### src/rtl/uart_rx_deframer_if.sv
// Receive-side pin, FIFO push and flow-control bundle for the UART deframer.
// The master side is the deframer, and the slave side is the FIFO/pin environment.
interface uart_rx_deframer_if #(
    parameter int DATA_BITS = 8
);
    logic                 Rx;
    logic                 FIFO_Full;
    logic                 RTS;
    logic [DATA_BITS-1:0] Rx_Data;
    logic                 Data_Rdy;
    logic [2:0]           Rx_Error;
    logic                 Rx_Busy;

    modport master (
        input  Rx, FIFO_Full,
        output RTS, Rx_Data, Data_Rdy, Rx_Error, Rx_Busy
    );

    modport slave (
        output Rx, FIFO_Full,
        input  RTS, Rx_Data, Data_Rdy, Rx_Error, Rx_Busy
    );
endinterface

### src/rtl/uart_rx_deframer.sv
// UART receive deframer: it samples each bit at mid-bit and pushes {data, error} one cycle after the last stop sample.
// It has no backpressure: pushes happen even when FIFO_Full is set, and RTS only reflects FIFO occupancy.
module uart_rx_deframer #(
    parameter int SYSCLK_RATE = 100000000,
    parameter int BAUD_RATE   = 9600,
    parameter int DATA_BITS   = 8,
    parameter int PARITY_BIT  = 1,
    parameter int STOP_BITS   = 2
) (
    input  logic               Clk,
    input  logic               Rst,
    uart_rx_deframer_if.master bus
);
    localparam int CLKS_PER_BIT = SYSCLK_RATE / BAUD_RATE;
    localparam int HALF         = CLKS_PER_BIT / 2;
    localparam int CCNT_W       = $clog2(CLKS_PER_BIT);
    localparam int BCNT_W       = 4;

    generate
        if (CLKS_PER_BIT < 4) begin : g_bad_rate
            $error("uart_rx_deframer: CLKS_PER_BIT must be >= 4");
        end
    endgenerate

    typedef enum logic [2:0] {
        S_IDLE, S_START, S_DATA, S_PARITY, S_STOP, S_DONE, S_BRK_WAIT
    } state_t;

    state_t               state, state_n;
    logic                 rx_meta, rxs;
    logic                 rts_q;
    logic [CCNT_W-1:0]    ccnt, ccnt_n;
    logic [BCNT_W-1:0]    bcnt, bcnt_n;
    logic [DATA_BITS-1:0] shreg, shreg_n;
    logic                 perr, perr_n, ferr, ferr_n, brk, brk_n;
    logic [DATA_BITS-1:0] rx_data_q, rx_data_n;
    logic [2:0]           rx_err_q, rx_err_n;
    logic                 rdy_q, rdy_n;
    logic                 bit_end;

    assign bit_end = (ccnt == CCNT_W'(CLKS_PER_BIT - 1));

    always_ff @(posedge Clk or posedge Rst) begin
        if (Rst) begin
            rx_meta   <= 1'b1;
            rxs       <= 1'b1;
            rts_q     <= 1'b0;
            state     <= S_IDLE;
            ccnt      <= '0;
            bcnt      <= '0;
            shreg     <= '0;
            perr      <= 1'b0;
            ferr      <= 1'b0;
            brk       <= 1'b0;
            rx_data_q <= '0;
            rx_err_q  <= '0;
            rdy_q     <= 1'b0;
        end else begin
            rx_meta   <= bus.Rx;
            rxs       <= rx_meta;
            rts_q     <= !bus.FIFO_Full;
            state     <= state_n;
            ccnt      <= ccnt_n;
            bcnt      <= bcnt_n;
            shreg     <= shreg_n;
            perr      <= perr_n;
            ferr      <= ferr_n;
            brk       <= brk_n;
            rx_data_q <= rx_data_n;
            rx_err_q  <= rx_err_n;
            rdy_q     <= rdy_n;
        end
    end

    always_comb begin
        state_n   = state;
        ccnt_n    = ccnt;
        bcnt_n    = bcnt;
        shreg_n   = shreg;
        perr_n    = perr;
        ferr_n    = ferr;
        brk_n     = brk;
        rx_data_n = rx_data_q;
        rx_err_n  = rx_err_q;
        rdy_n     = 1'b0;
        unique case (state)
            S_IDLE: begin
                ccnt_n = '0;
                bcnt_n = '0;
                if (!rxs) begin
                    state_n = S_START;
                    perr_n  = 1'b0;
                    ferr_n  = 1'b0;
                    brk_n   = 1'b1;
                end
            end
            S_START: begin
                if (ccnt == CCNT_W'(HALF - 1)) begin
                    ccnt_n  = '0;
                    state_n = rxs ? S_IDLE : S_DATA;
                end else begin
                    ccnt_n = ccnt + CCNT_W'(1);
                end
            end
            S_DATA: begin
                if (bit_end) begin
                    ccnt_n  = '0;
                    shreg_n = DATA_BITS'({shreg, rxs});
                    if (rxs) brk_n = 1'b0;
                    if (bcnt == BCNT_W'(DATA_BITS - 1)) begin
                        bcnt_n  = '0;
                        state_n = (PARITY_BIT != 0) ? S_PARITY : S_STOP;
                    end else begin
                        bcnt_n = bcnt + BCNT_W'(1);
                    end
                end else begin
                    ccnt_n = ccnt + CCNT_W'(1);
                end
            end
            S_PARITY: begin
                if (bit_end) begin
                    ccnt_n  = '0;
                    perr_n  = rxs ^ (^shreg);
                    if (rxs) brk_n = 1'b0;
                    state_n = S_STOP;
                end else begin
                    ccnt_n = ccnt + CCNT_W'(1);
                end
            end
            S_STOP: begin
                if (bit_end) begin
                    ccnt_n = '0;
                    if (!rxs) ferr_n = 1'b1;
                    else      brk_n  = 1'b0;
                    // Result is registered on the last stop sample so it is valid during the DONE cycle.
                    if (bcnt == BCNT_W'(STOP_BITS - 1)) begin
                        bcnt_n    = '0;
                        state_n   = S_DONE;
                        rdy_n     = 1'b1;
                        rx_data_n = shreg;
                        rx_err_n  = brk_n ? 3'b001 : {ferr_n, perr_n, 1'b0};
                    end else begin
                        bcnt_n = bcnt + BCNT_W'(1);
                    end
                end else begin
                    ccnt_n = ccnt + CCNT_W'(1);
                end
            end
            S_DONE:     state_n = rxs ? S_IDLE : S_BRK_WAIT;
            S_BRK_WAIT: if (rxs) state_n = S_IDLE;
            default:    state_n = S_IDLE;
        endcase
    end

    assign bus.RTS      = rts_q;
    assign bus.Rx_Data  = rx_data_q;
    assign bus.Data_Rdy = rdy_q;
    assign bus.Rx_Error = rx_err_q;
    assign bus.Rx_Busy  = (state != S_IDLE);
endmodule
### src/flat_wrapper.sv
// flat-port wrapper written by rule: the top's interface ports become plain ports
module uart_rx_deframer_flat 
#(
    parameter int SYSCLK_RATE = 100000000,
    parameter int BAUD_RATE   = 9600,
    parameter int DATA_BITS   = 8,
    parameter int PARITY_BIT  = 1,
    parameter int STOP_BITS   = 2
)
  (Clk, Rst, bus_Rx, bus_FIFO_Full, bus_RTS, bus_Rx_Data, bus_Data_Rdy, bus_Rx_Error, bus_Rx_Busy);
  uart_rx_deframer_if #(.DATA_BITS(DATA_BITS)) bus_i ();
  input  logic Clk;
  input  logic Rst;
  input wire logic [$bits(bus_i.Rx)-1:0] bus_Rx;
  input wire logic [$bits(bus_i.FIFO_Full)-1:0] bus_FIFO_Full;
  output wire logic [$bits(bus_i.RTS)-1:0] bus_RTS;
  output wire logic [$bits(bus_i.Rx_Data)-1:0] bus_Rx_Data;
  output wire logic [$bits(bus_i.Data_Rdy)-1:0] bus_Data_Rdy;
  output wire logic [$bits(bus_i.Rx_Error)-1:0] bus_Rx_Error;
  output wire logic [$bits(bus_i.Rx_Busy)-1:0] bus_Rx_Busy;
  assign bus_i.Rx = bus_Rx;
  assign bus_i.FIFO_Full = bus_FIFO_Full;
  assign bus_RTS = bus_i.RTS;
  assign bus_Rx_Data = bus_i.Rx_Data;
  assign bus_Data_Rdy = bus_i.Data_Rdy;
  assign bus_Rx_Error = bus_i.Rx_Error;
  assign bus_Rx_Busy = bus_i.Rx_Busy;
  uart_rx_deframer #(.SYSCLK_RATE(SYSCLK_RATE), .BAUD_RATE(BAUD_RATE), .DATA_BITS(DATA_BITS), .PARITY_BIT(PARITY_BIT), .STOP_BITS(STOP_BITS)) u_core (.Clk(Clk), .Rst(Rst), .bus(bus_i));
endmodule
### config.mk
export PLATFORM = ihp-sg13g2
export DESIGN_NAME = uart_rx_deframer_flat
export DESIGN_NICKNAME = d
export VERILOG_FILES = /design/src/rtl/uart_rx_deframer_if.sv /design/src/rtl/uart_rx_deframer.sv /design/src/flat_wrapper.sv
export SDC_FILE = /design/constraint.sdc
export NUM_CORES = 1
export LEC_CHECK = 0
export ABC_AREA = 1
export BUFFER_PORTS_ARGS = -buffer_cell sg13g2_buf_1
export CAP_MARGIN = 10
export CORE_MARGIN = 25
export CORE_UTILIZATION = 55
export DETAILED_ROUTE_END_ITERATION = 10
export PLACE_DENSITY = 0.72
export SYNTH_ARGS = -nofsm -noshare
export SYNTH_HDL_FRONTEND = slang
export SYNTH_SLANG_ARGS = --single-unit
export TNS_END_PERCENT = 5
### constraint.sdc
create_clock -name Clk -period 1.68 [get_ports Clk]
set_input_delay 0.504 -clock Clk [delete_from_list [all_inputs] [get_ports Clk]]
set_output_delay 0.504 -clock Clk [all_outputs]
set_load 0.01 [all_outputs]
==> flow_metrics.tcl, run 1 <==
set metrics [dict create \
    io_buffers 17 \
    skew_ns 0.00835 \
    htree_levels 3 \
    syn-num-nets 311 \
    critPathLaunchType "flop" \
    first_pass_iters 4 \
    start_util_pct 57.6 \
    clkTransAtPathRegs_ns 0.04 \
    crit_arrival_ns 0.97 \
    post-cts-setup-buffers 0 \
    core_um2 7760 \
    cts.root.buffer_cell "buf_4" \
    p_leak_nw 202 \
    max_freq_ghz 0.678 \
    finalWorstSetupSlack_ns 0.206 \
    dr_total_vias 2022 \
    final-hold-violation-count 0 \
    holdBufCountCts 0 \
    ys_ff_latch 47 \
    yosysTopAreaCellShare_pct 51.5 \
    worst_pin_slew_ns 0.376 \
    grt_pass1_wl_um 11600 \
    io_pins 18 \
    grt_pass1_vias 2036 \
    synth_flop_cell "dfrbpq_1" \
    drt-initial-drc-count 173 \
    antenna_cells 0 \
    finalCriticalPeriod_ns 1.47 \
    seq_area_frac_synth_pct 51.5 \
    numCtsBuffers 9 \
    metal3_length_um 3000 \
    timing.rr.end "u_core.bcnt[0]$_DFFE_PP0P_" \
    rsz0062_at_grt "false" \
    drt_wl_total_um 6910 \
    via_per_inst 5.84 \
    relSlewSlack_pct 85.0 \
    cts_resized 0 \
    syn2layout_area_growth_pct 6.74 \
    r2r_cells 8 \
    syn_avg_cell_area_um2 14.6 \
    drcViolationCount 0 \
    synthCells 307 \
    grt_antenna_before_repair 0 \
    reg2reg_slack_ns 0.30 \
    switchingPower_uw 653 \
    tns_ns 0 \
    nets 351 \
    synth_top_area_cell "dfrbpq_1" \
    synth_cell_types 25 \
    swShare_pct 24.5 \
    path_class "flop to output port" \
    end_kind "output port" \
    p_int_mw 2.01 \
    startpoint "u_core.state[1]$_DFFE_PP0P_" \
    power.density_nw_per_um2 558 \
    fp.dieW_um 140 \
    routedWlPerCell_um 20.0 \
    postRouteAntennaNets 0 \
    maxCapViolCount 0 \
    p_comb_share_pct 19.8 \
    die_h_um 140 \
    ir_worst_vdd_mv 4.56 \
    placed_cell_area_um2 4630 \
    worstSkewPairLatency_ns 0.23 \
    cts_tree "built" \
    layout-drive-gt1-share_pct 8.09 \
    setup_viol 0 \
    outcome "finished clean" \
    dp_slack_ns 0.326 \
    ys_top_cells_by_area "dfrbpq_1, nand2_1, o21ai_1, nor2_1, inv_1" \
    grt_overflow 0 \
    drv_fanout 0 \
    pwr-share-seq_pct 64.0 \
    design_area_um2 4770 \
    endpoint "bus_Rx_Busy" \
    pwr-share-clk_pct 16.1 \
    taps 0 \
    crit_required_ns 1.18 \
    post-route-period-util_pct 87.7 \
    dieArea_um2 19600 \
    maxSlewViolCount 0 \
    syn-cell-area_um2 4470 \
    post-dp-hpwl_um 5430 \
    hold_path_class "flop to flop" \
    r2r-start "u_core.ccnt[5]$_DFFE_PP0P_" \
    wl_metal4_um 177 \
    final_core_util_pct 61.5 \
    cts.sinks 47 \
    crit_fanout 7 \
    grt_max_degree 9 \
    cts_buffer_depth 2 \
    rows 23 \
    grt_use_total_pct 5.15 \
    yosys_warnings 1 \
    place_congestion 0.480 \
    wl_metal2_um 3740 \
]
==> cell usage after synthesis, drive strengths merged, types with 3 or more instances <==
| library cell | count |
|---|---|
| o21ai | 31 |
| nand4 | 3 |
| xnor2 | 8 |
| a22oi | 3 |
| nor3 | 8 |
| buf | 5 |
| nand3 | 17 |
| inv | 41 |
| a21oi | 10 |
| nand2b | 5 |
| dfrbpq | 47 |
| nor2 | 36 |
| nor2b | 4 |
| nand2 | 85 |
==> kinds of logic after synthesis <==
family          count (synthesis)  share of synthesized area, %
simple gates                  162                          29.6
buf+inv                        46                          7.15
compound gates                 44                          9.17
flops                          47                          51.5
xor+xnor                        8                          2.60
==> cells in the final DEF, fill, tap and decap left out, drive strengths merged <==
cell type and count:
nand2 85, dfrbpq 47, buf 43, inv 42
nor2 36, o21ai 31, nand3 17, a21oi 10
xnor2 8, nor3 8, nand2b 5, nor2b 4
nand4 3, a22oi 3, and3 2, nand3b 1
and2 1
==> sequential cells by signal, summed over array words and instances (netlist names), 3 cells and up <==
signal	flops
u_core.ccnt	14
u_core.bus.Rx_Data	8
u_core.shreg	8
u_core.bcnt	4
u_core.bus.Rx_Error	3
u_core.state	3
==> how the worst min path moves through the flow <==
stage	endpoint	start	slack [ns]	cells past startpoint
floorplan	u_core.rxs$_DFF_PP1_	u_core.rx_meta$_DFF_PP1_	0.18	0
detailed placement	u_core.rxs$_DFF_PP1_	u_core.rx_meta$_DFF_PP1_	0.19	0
global placement	u_core.rxs$_DFF_PP1_	u_core.rx_meta$_DFF_PP1_	0.19	0
CTS	u_core.rxs$_DFF_PP1_	u_core.rx_meta$_DFF_PP1_	0.20	0
finish	u_core.rxs$_DFF_PP1_	u_core.rx_meta$_DFF_PP1_	0.20	0
global route	u_core.rxs$_DFF_PP1_	u_core.rx_meta$_DFF_PP1_	0.20	0
==> power by group through the flow <==
stage | sequential, mW | combinational [mW] | clock, mW
final | 1.71 | 0.528 | 0.430
after detailed placement | 1.72 | 0.521 | 0
after CTS | 1.70 | 0.526 | 0.445
after global placement | 1.72 | 0.516 | 0
after floorplan | 1.71 | 0.398 | 0
after global routing | 1.71 | 0.611 | 0.495
==> worst max-delay path: stages (launching register included) <==
cell and delay, ns:
dfrbpq_1 0.23, nor2_1 0.10, inv_1 0.08, nor2_1 0.11
inv_2 0.10, buf_1 0.11
==> metrics by stage <==
step | total power, mW | hold slack (ns) | cells
after floorplan | 2.11 | 0.184 | 307
after global placement | 2.24 | 0.186 | 336
after detailed placement | 2.25 | 0.187 | 336
after CTS | 2.67 | 0.198 | 346
after global routing | 2.82 | 0.202 | 346
final | 2.66 | 0.196 | 346
==> final cells by class <==
| type | instances | area [um^2] |
|---|---|---|
| clock buffer | 9 | 131 |
| clock inverter | 1 | 5.44 |
| sequential | 47 | 2300 |
| fill | 428 | 2990 |
| inverter | 41 | 227 |
| multi-input combinational | 214 | 1850 |
| timing repair buffer | 34 | 258 |
==> layer usage <==
layer / part of all wire, % / GRT usage, % / vias to the layer above
Metal5: 0 / 0 / -
Metal4: 2.6 / 0 / 0
Metal3: 43 / 8.11 / 41
Metal2: 54 / 13.0 / 883
Metal1: - / - / 1098
Note: power is estimated with default switching activity, not from simulation.
==> run 2, diff against run 1 <==
--- a/config.mk
+++ b/config.mk
@@ -9,9 +9,9 @@
 export BUFFER_PORTS_ARGS = -buffer_cell sg13g2_buf_1
 export CAP_MARGIN = 10
 export CORE_MARGIN = 25
-export CORE_UTILIZATION = 55
+export CORE_UTILIZATION = 50
 export DETAILED_ROUTE_END_ITERATION = 10
-export PLACE_DENSITY = 0.72
+export PLACE_DENSITY = 0.66
 export SYNTH_ARGS = -nofsm -noshare
 export SYNTH_HDL_FRONTEND = slang
 export SYNTH_SLANG_ARGS = --single-unit
==> run 2 against run 1 <==
Largest cell class unchanged. Design area grew 0.23%. Hold slack improved by 0.00094 ns. Flip-flop and latch count is the same. Routed wire length is 2.4% lower. Setup slack worse by 0.034 ns. Maximum frequency is 2.3% lower. Critical path type unchanged. Sequential share of layout area is 0.11 points lower. Largest power group unchanged. Clock power rose by 1%.
==> flow_metrics.tcl, run 2 (synthesized netlist as in run 1, its figures left out) <==
set metrics [dict create \
    outcome "finished clean" \
    postRouteAntennaNets 0 \
    htree_levels 3 \
    dp.cells 336 \
    end_kind "output port" \
    rsz0062_at_grt "false" \
    drt_wl_total_um 6740 \
    grt_max_degree 9 \
    drt-initial-drc-count 108 \
    metal3_length_um 3130 \
    drcViolationCount 0 \
    via_per_inst 5.65 \
    first_pass_iters 4 \
    instances_no_fill 346 \
    clkTransAtPathRegs_ns 0.05 \
    hold_path_class "flop to flop" \
    whs_ns 0.197 \
    io_buffers 17 \
    die_h_um 145 \
    taps 0 \
    post-cts-setup-buffers 0 \
    finalCriticalPeriod_ns 1.51 \
    fill_cells 496 \
    ff_latch_area_um2 2300 \
    start_util_pct 52.4 \
    grt_overflow 0 \
    maxCapViolCount 0 \
    relSlewSlack_pct 85.8 \
    cts_buffer_depth 2 \
    cts.root.buffer_cell "buf_4" \
    io_pins 18 \
    drv_fanout 0 \
    setup_viol 0 \
    largest_register "u_core.ccnt" \
    crit_required_ns 1.18 \
    nets 351 \
    ir_worst_vdd_mv 21.7 \
    worstSkewPairLatency_ns 0.23 \
    cts_tree "built" \
    cts_resized 0 \
    maxSlewViolCount 0 \
    post-route-period-util_pct 89.8 \
    grt_antenna_before_repair 0 \
    worst_pin_slew_ns 0.357 \
    crit_fanout 7 \
    numCtsBuffers 9 \
    tns_ns 0 \
    power.density_nw_per_um2 556 \
    wl_metal4_um 132 \
    p_leak_nw 247 \
    dieArea_um2 20900 \
    path_class "flop to output port" \
    grt_use_total_pct 4.67 \
    final-hold-violation-count 0 \
    fp.dieW_um 145 \
    skew_ns 0.00505 \
    place_congestion 0.464 \
    rows 24 \
    max_freq_ghz 0.663 \
    dr_total_vias 1955 \
    critPathLaunchType "flop" \
    grt_pass1_wl_um 11400 \
    routedWlPerCell_um 19.5 \
    holdBufCountCts 0 \
    cts.sinks 47 \
    syn2layout_area_growth_pct 6.98 \
    grt_pass1_vias 1982 \
    layout-drive-gt1-share_pct 8.38 \
    wl_metal2_um 3480 \
    post-dp-hpwl_um 5190 \
    core_um2 8530 \
    crit_arrival_ns 1.00 \
    largest_reg_flops 14 \
    mostFrequentLayoutCells "nand2_1, dfrbpq_1, inv_1" \
    layout_commonest_cell "nand2_1" \
    multiInputGateArea_um2 1850 \
    antenna_cells 0 \
]
run 2: worst max-delay path, stage by stage, from the launching register on:
cell	delay, ns
dfrbpq_1	0.23
nor2_1	0.10
inv_1	0.08
nor2_1	0.13
inv_2	0.12
buf_1	0.12
run 2: metal layers:
metal / global-route usage [%] / share of wire, % / up-vias
Metal2: 11.4 / 52 / 843
Metal4: 0 / 2.0 / 0
Metal5: 0 / 0 / -
Metal3: 7.72 / 46 / 24
Metal1: - / - / 1088
run 2: through the flow:
stage	cell area, um^2	utilization, %	setup WS, ns	power [mW]
5_1_grt	4780	56.0	0.0582	2.80
3_3_place_gp	4640	54.4	0.334	2.24
2_1_floorplan	4470	-	0.147	2.11
6_report	4780	56.0	0.172	2.66
4_1_cts	4780	56.0	0.160	2.68
3_5_place_dp	4640	54.4	0.323	2.25
run 2: layout make-up:
type | count | share of cell area (%)
Inverter | 41 | 4.74
Multi-Input combinational cell | 214 | 38.6
Timing Repair Buffer | 34 | 5.62
Clock inverter | 1 | 0.114
Sequential cell | 47 | 48.2
Clock buffer | 9 | 2.73
run 2: final timing paths:
path | start | end | slack (ns) | depth (start not counted)
worst min register to register | u_core.rx_meta$_DFF_PP1_ | u_core.rxs$_DFF_PP1_ | 0.20 | 0
max in group asynchronous | Rst | u_core.bus.Rx_Data[7]$_DFFE_PP0P_ | 0.76 | 4
worst min-delay path | u_core.rx_meta$_DFF_PP1_ | u_core.rxs$_DFF_PP1_ | 0.20 | 0
worst max-delay path | u_core.state[1]$_DFFE_PP0P_ | bus_Rx_Busy | 0.17 | 5
min in group asynchronous | Rst | u_core.brk$_DFFE_PP0P_ | 0.62 | 2
worst max register to register | u_core.ccnt[0]$_DFFE_PP0P_ | u_core.bus.Rx_Data[1]$_DFFE_PP0P_ | 0.32 | 8
run 2: where the power goes:
| part | internal (mW) | switching (mW) | total (mW) |
|---|---|---|---|
| Combinational | 0.168 | 0.351 | 0.518 |
| Sequential | 1.64 | 0.0613 | 1.71 |
| Clock | 0.199 | 0.236 | 0.435 |
| Total | 2.01 | 0.647 | 2.66 |
==> run 3, diff against run 2 <==
--- a/config.mk
+++ b/config.mk
@@ -9,9 +9,9 @@
 export BUFFER_PORTS_ARGS = -buffer_cell sg13g2_buf_1
 export CAP_MARGIN = 10
 export CORE_MARGIN = 25
-export CORE_UTILIZATION = 50
+export CORE_UTILIZATION = 59
 export DETAILED_ROUTE_END_ITERATION = 10
-export PLACE_DENSITY = 0.66
+export PLACE_DENSITY = 0.77
 export SYNTH_ARGS = -nofsm -noshare
 export SYNTH_HDL_FRONTEND = slang
 export SYNTH_SLANG_ARGS = --single-unit
==> run 3 against run 2 <==
Highest routed layer unchanged. Largest power group unchanged. Design area fell by 0.83%. Critical path depth stayed put. Critical path type unchanged. Sequential power about the same. Maximum frequency up 2.3%. Die area down 10%. Clock-buffer cell count is the same. Non-clock buffer count is 3 lower. Global-route usage increased by 0.71 points. Total power grew 0.27%. Flip-flop and latch count unchanged. Utilization grew 10 points. Largest cell class unchanged.
==> flow_metrics.tcl, run 3 (synthesized netlist as in run 1, its figures left out) <==
set metrics [dict create \
    cts.root.buffer_cell "buf_4" \
    io_buffers 17 \
    final_core_util_pct 66.0 \
    syn2layout_area_growth_pct 6.09 \
    drv_fanout 0 \
    grt_max_degree 9 \
    end_kind "output port" \
    worstSkewPairLatency_ns 0.24 \
    swShare_pct 24.7 \
    dieArea_um2 18800 \
    final-hold-violation-count 0 \
    rows 22 \
    post-dp-hpwl_um 5540 \
    holdBufCountCts 0 \
    max_freq_ghz 0.679 \
    clkTransAtPathRegs_ns 0.05 \
    p_int_mw 2.01 \
    maxCapViolCount 0 \
    tns_ns 0 \
    cts_buffer_depth 2 \
    crit_arrival_ns 0.97 \
    rsz0062_at_grt "false" \
    skew_ns 0.00874 \
    drt-initial-drc-count 104 \
    grt_pass1_vias 2037 \
    taps 0 \
    crit_fanout 6 \
    layout-drive-gt1-share_pct 7.87 \
    crit_required_ns 1.18 \
    io_pins 18 \
    switchingPower_uw 659 \
    core_um2 7190 \
    grt_use_total_pct 5.38 \
    post-cts-setup-buffers 0 \
    p_comb_share_pct 19.7 \
    fp.dieW_um 137 \
    largest_reg_flops 14 \
    worst_pin_slew_ns 0.397 \
    cts_resized 0 \
    drcViolationCount 0 \
    mostFrequentLayoutCells "nand2_1, dfrbpq_1, inv_1" \
    finalCriticalPeriod_ns 1.47 \
    pwr-share-seq_pct 64.0 \
    power.density_nw_per_um2 562 \
    routedWlPerCell_um 20.6 \
    path_class "flop to output port" \
    outcome "finished clean" \
    layout_commonest_cell "nand2_1" \
    grt_pass1_wl_um 11900 \
    first_pass_iters 4 \
    htree_levels 3 \
    cts_tree "built" \
    dr_total_vias 1997 \
    ir_worst_vdd_mv 6.25 \
    hold_path_depth 0 \
    nets 348 \
    place_congestion 0.460 \
    grt_antenna_before_repair 0 \
    postRouteAntennaNets 0 \
    numCtsBuffers 9 \
    largest_register "u_core.ccnt" \
    hold_path_class "flop to flop" \
    cts.sinks 47 \
    start_util_pct 62.2 \
    critPathLaunchType "flop" \
    pwr-share-clk_pct 16.2 \
    r2r_cells 8 \
    post-route-period-util_pct 87.7 \
    power_mw 2.67 \
    via_per_inst 5.82 \
    antenna_cells 0 \
    relSlewSlack_pct 84.2 \
    maxSlewViolCount 0 \
    setup_viol 0 \
    die_h_um 137 \
    p_leak_nw 169 \
    grt_overflow 0 \
    drt_wl_total_um 7050 \
]
[run 3: layer usage]
layer,GRT usage [%],vias up,wire [um]
Metal5,0,-,0
Metal4,0,0,217
Metal3,8.74,41,3080
Metal2,13.3,869,3760
Metal1,-,1087,-
[run 3: path summary, 6_finish.rpt]
kind	from	slack (ns)	endpoint
max in group asynchronous	Rst	0.76	u_core.ccnt[8]$_DFFE_PP0P_
max	u_core.state[1]$_DFFE_PP0P_	0.21	bus_Rx_Busy
max reg2reg	u_core.state[1]$_DFFE_PP0P_	0.26	u_core.bcnt[3]$_DFFE_PP0P_
min reg2reg	u_core.rx_meta$_DFF_PP1_	0.20	u_core.rxs$_DFF_PP1_
min	u_core.rx_meta$_DFF_PP1_	0.20	u_core.rxs$_DFF_PP1_
min in group asynchronous	Rst	0.58	u_core.shreg[3]$_DFFE_PP0P_
[run 3: power groups by stage]
| stage | clock (mW) | sequential [mW] | combinational [mW] |
|---|---|---|---|
| floorplan | 0 | 1.71 | 0.398 |
| global placement | 0 | 1.72 | 0.509 |
| detailed placement | 0 | 1.72 | 0.519 |
| CTS | 0.448 | 1.70 | 0.522 |
| global route | 0.484 | 1.71 | 0.605 |
| finish | 0.432 | 1.71 | 0.526 |
[run 3: metrics by stage]
| stage | cell area [um^2] | std cells | worst slack (ns) | hold WS (ns) |
|---|---|---|---|---|
| floorplan | 4470 | 307 | 0.147 | 0.184 |
| global placement | 4600 | 333 | 0.344 | 0.184 |
| detailed placement | 4600 | 333 | 0.286 | 0.188 |
| CTS | 4740 | 343 | 0.202 | 0.200 |
| global route | 4740 | 343 | 0.116 | 0.207 |
| finish | 4740 | 343 | 0.206 | 0.197 |
[run 3: final cells by class]
cell class | instances | area [um^2]
Fill cell | 377 | 2440
Sequential cell | 47 | 2300
Timing Repair Buffer | 31 | 229
Multi-Input combinational cell | 214 | 1850
Clock inverter | 1 | 5.44
Inverter | 41 | 227
Clock buffer | 9 | 131
[run 3: worst max-delay path: stages, from the launching register on]
cell	delay, ns
dfrbpq_1	0.24
nor2_1	0.11
inv_1	0.08
nor2_1	0.11
inv_2	0.10
buf_1	0.11
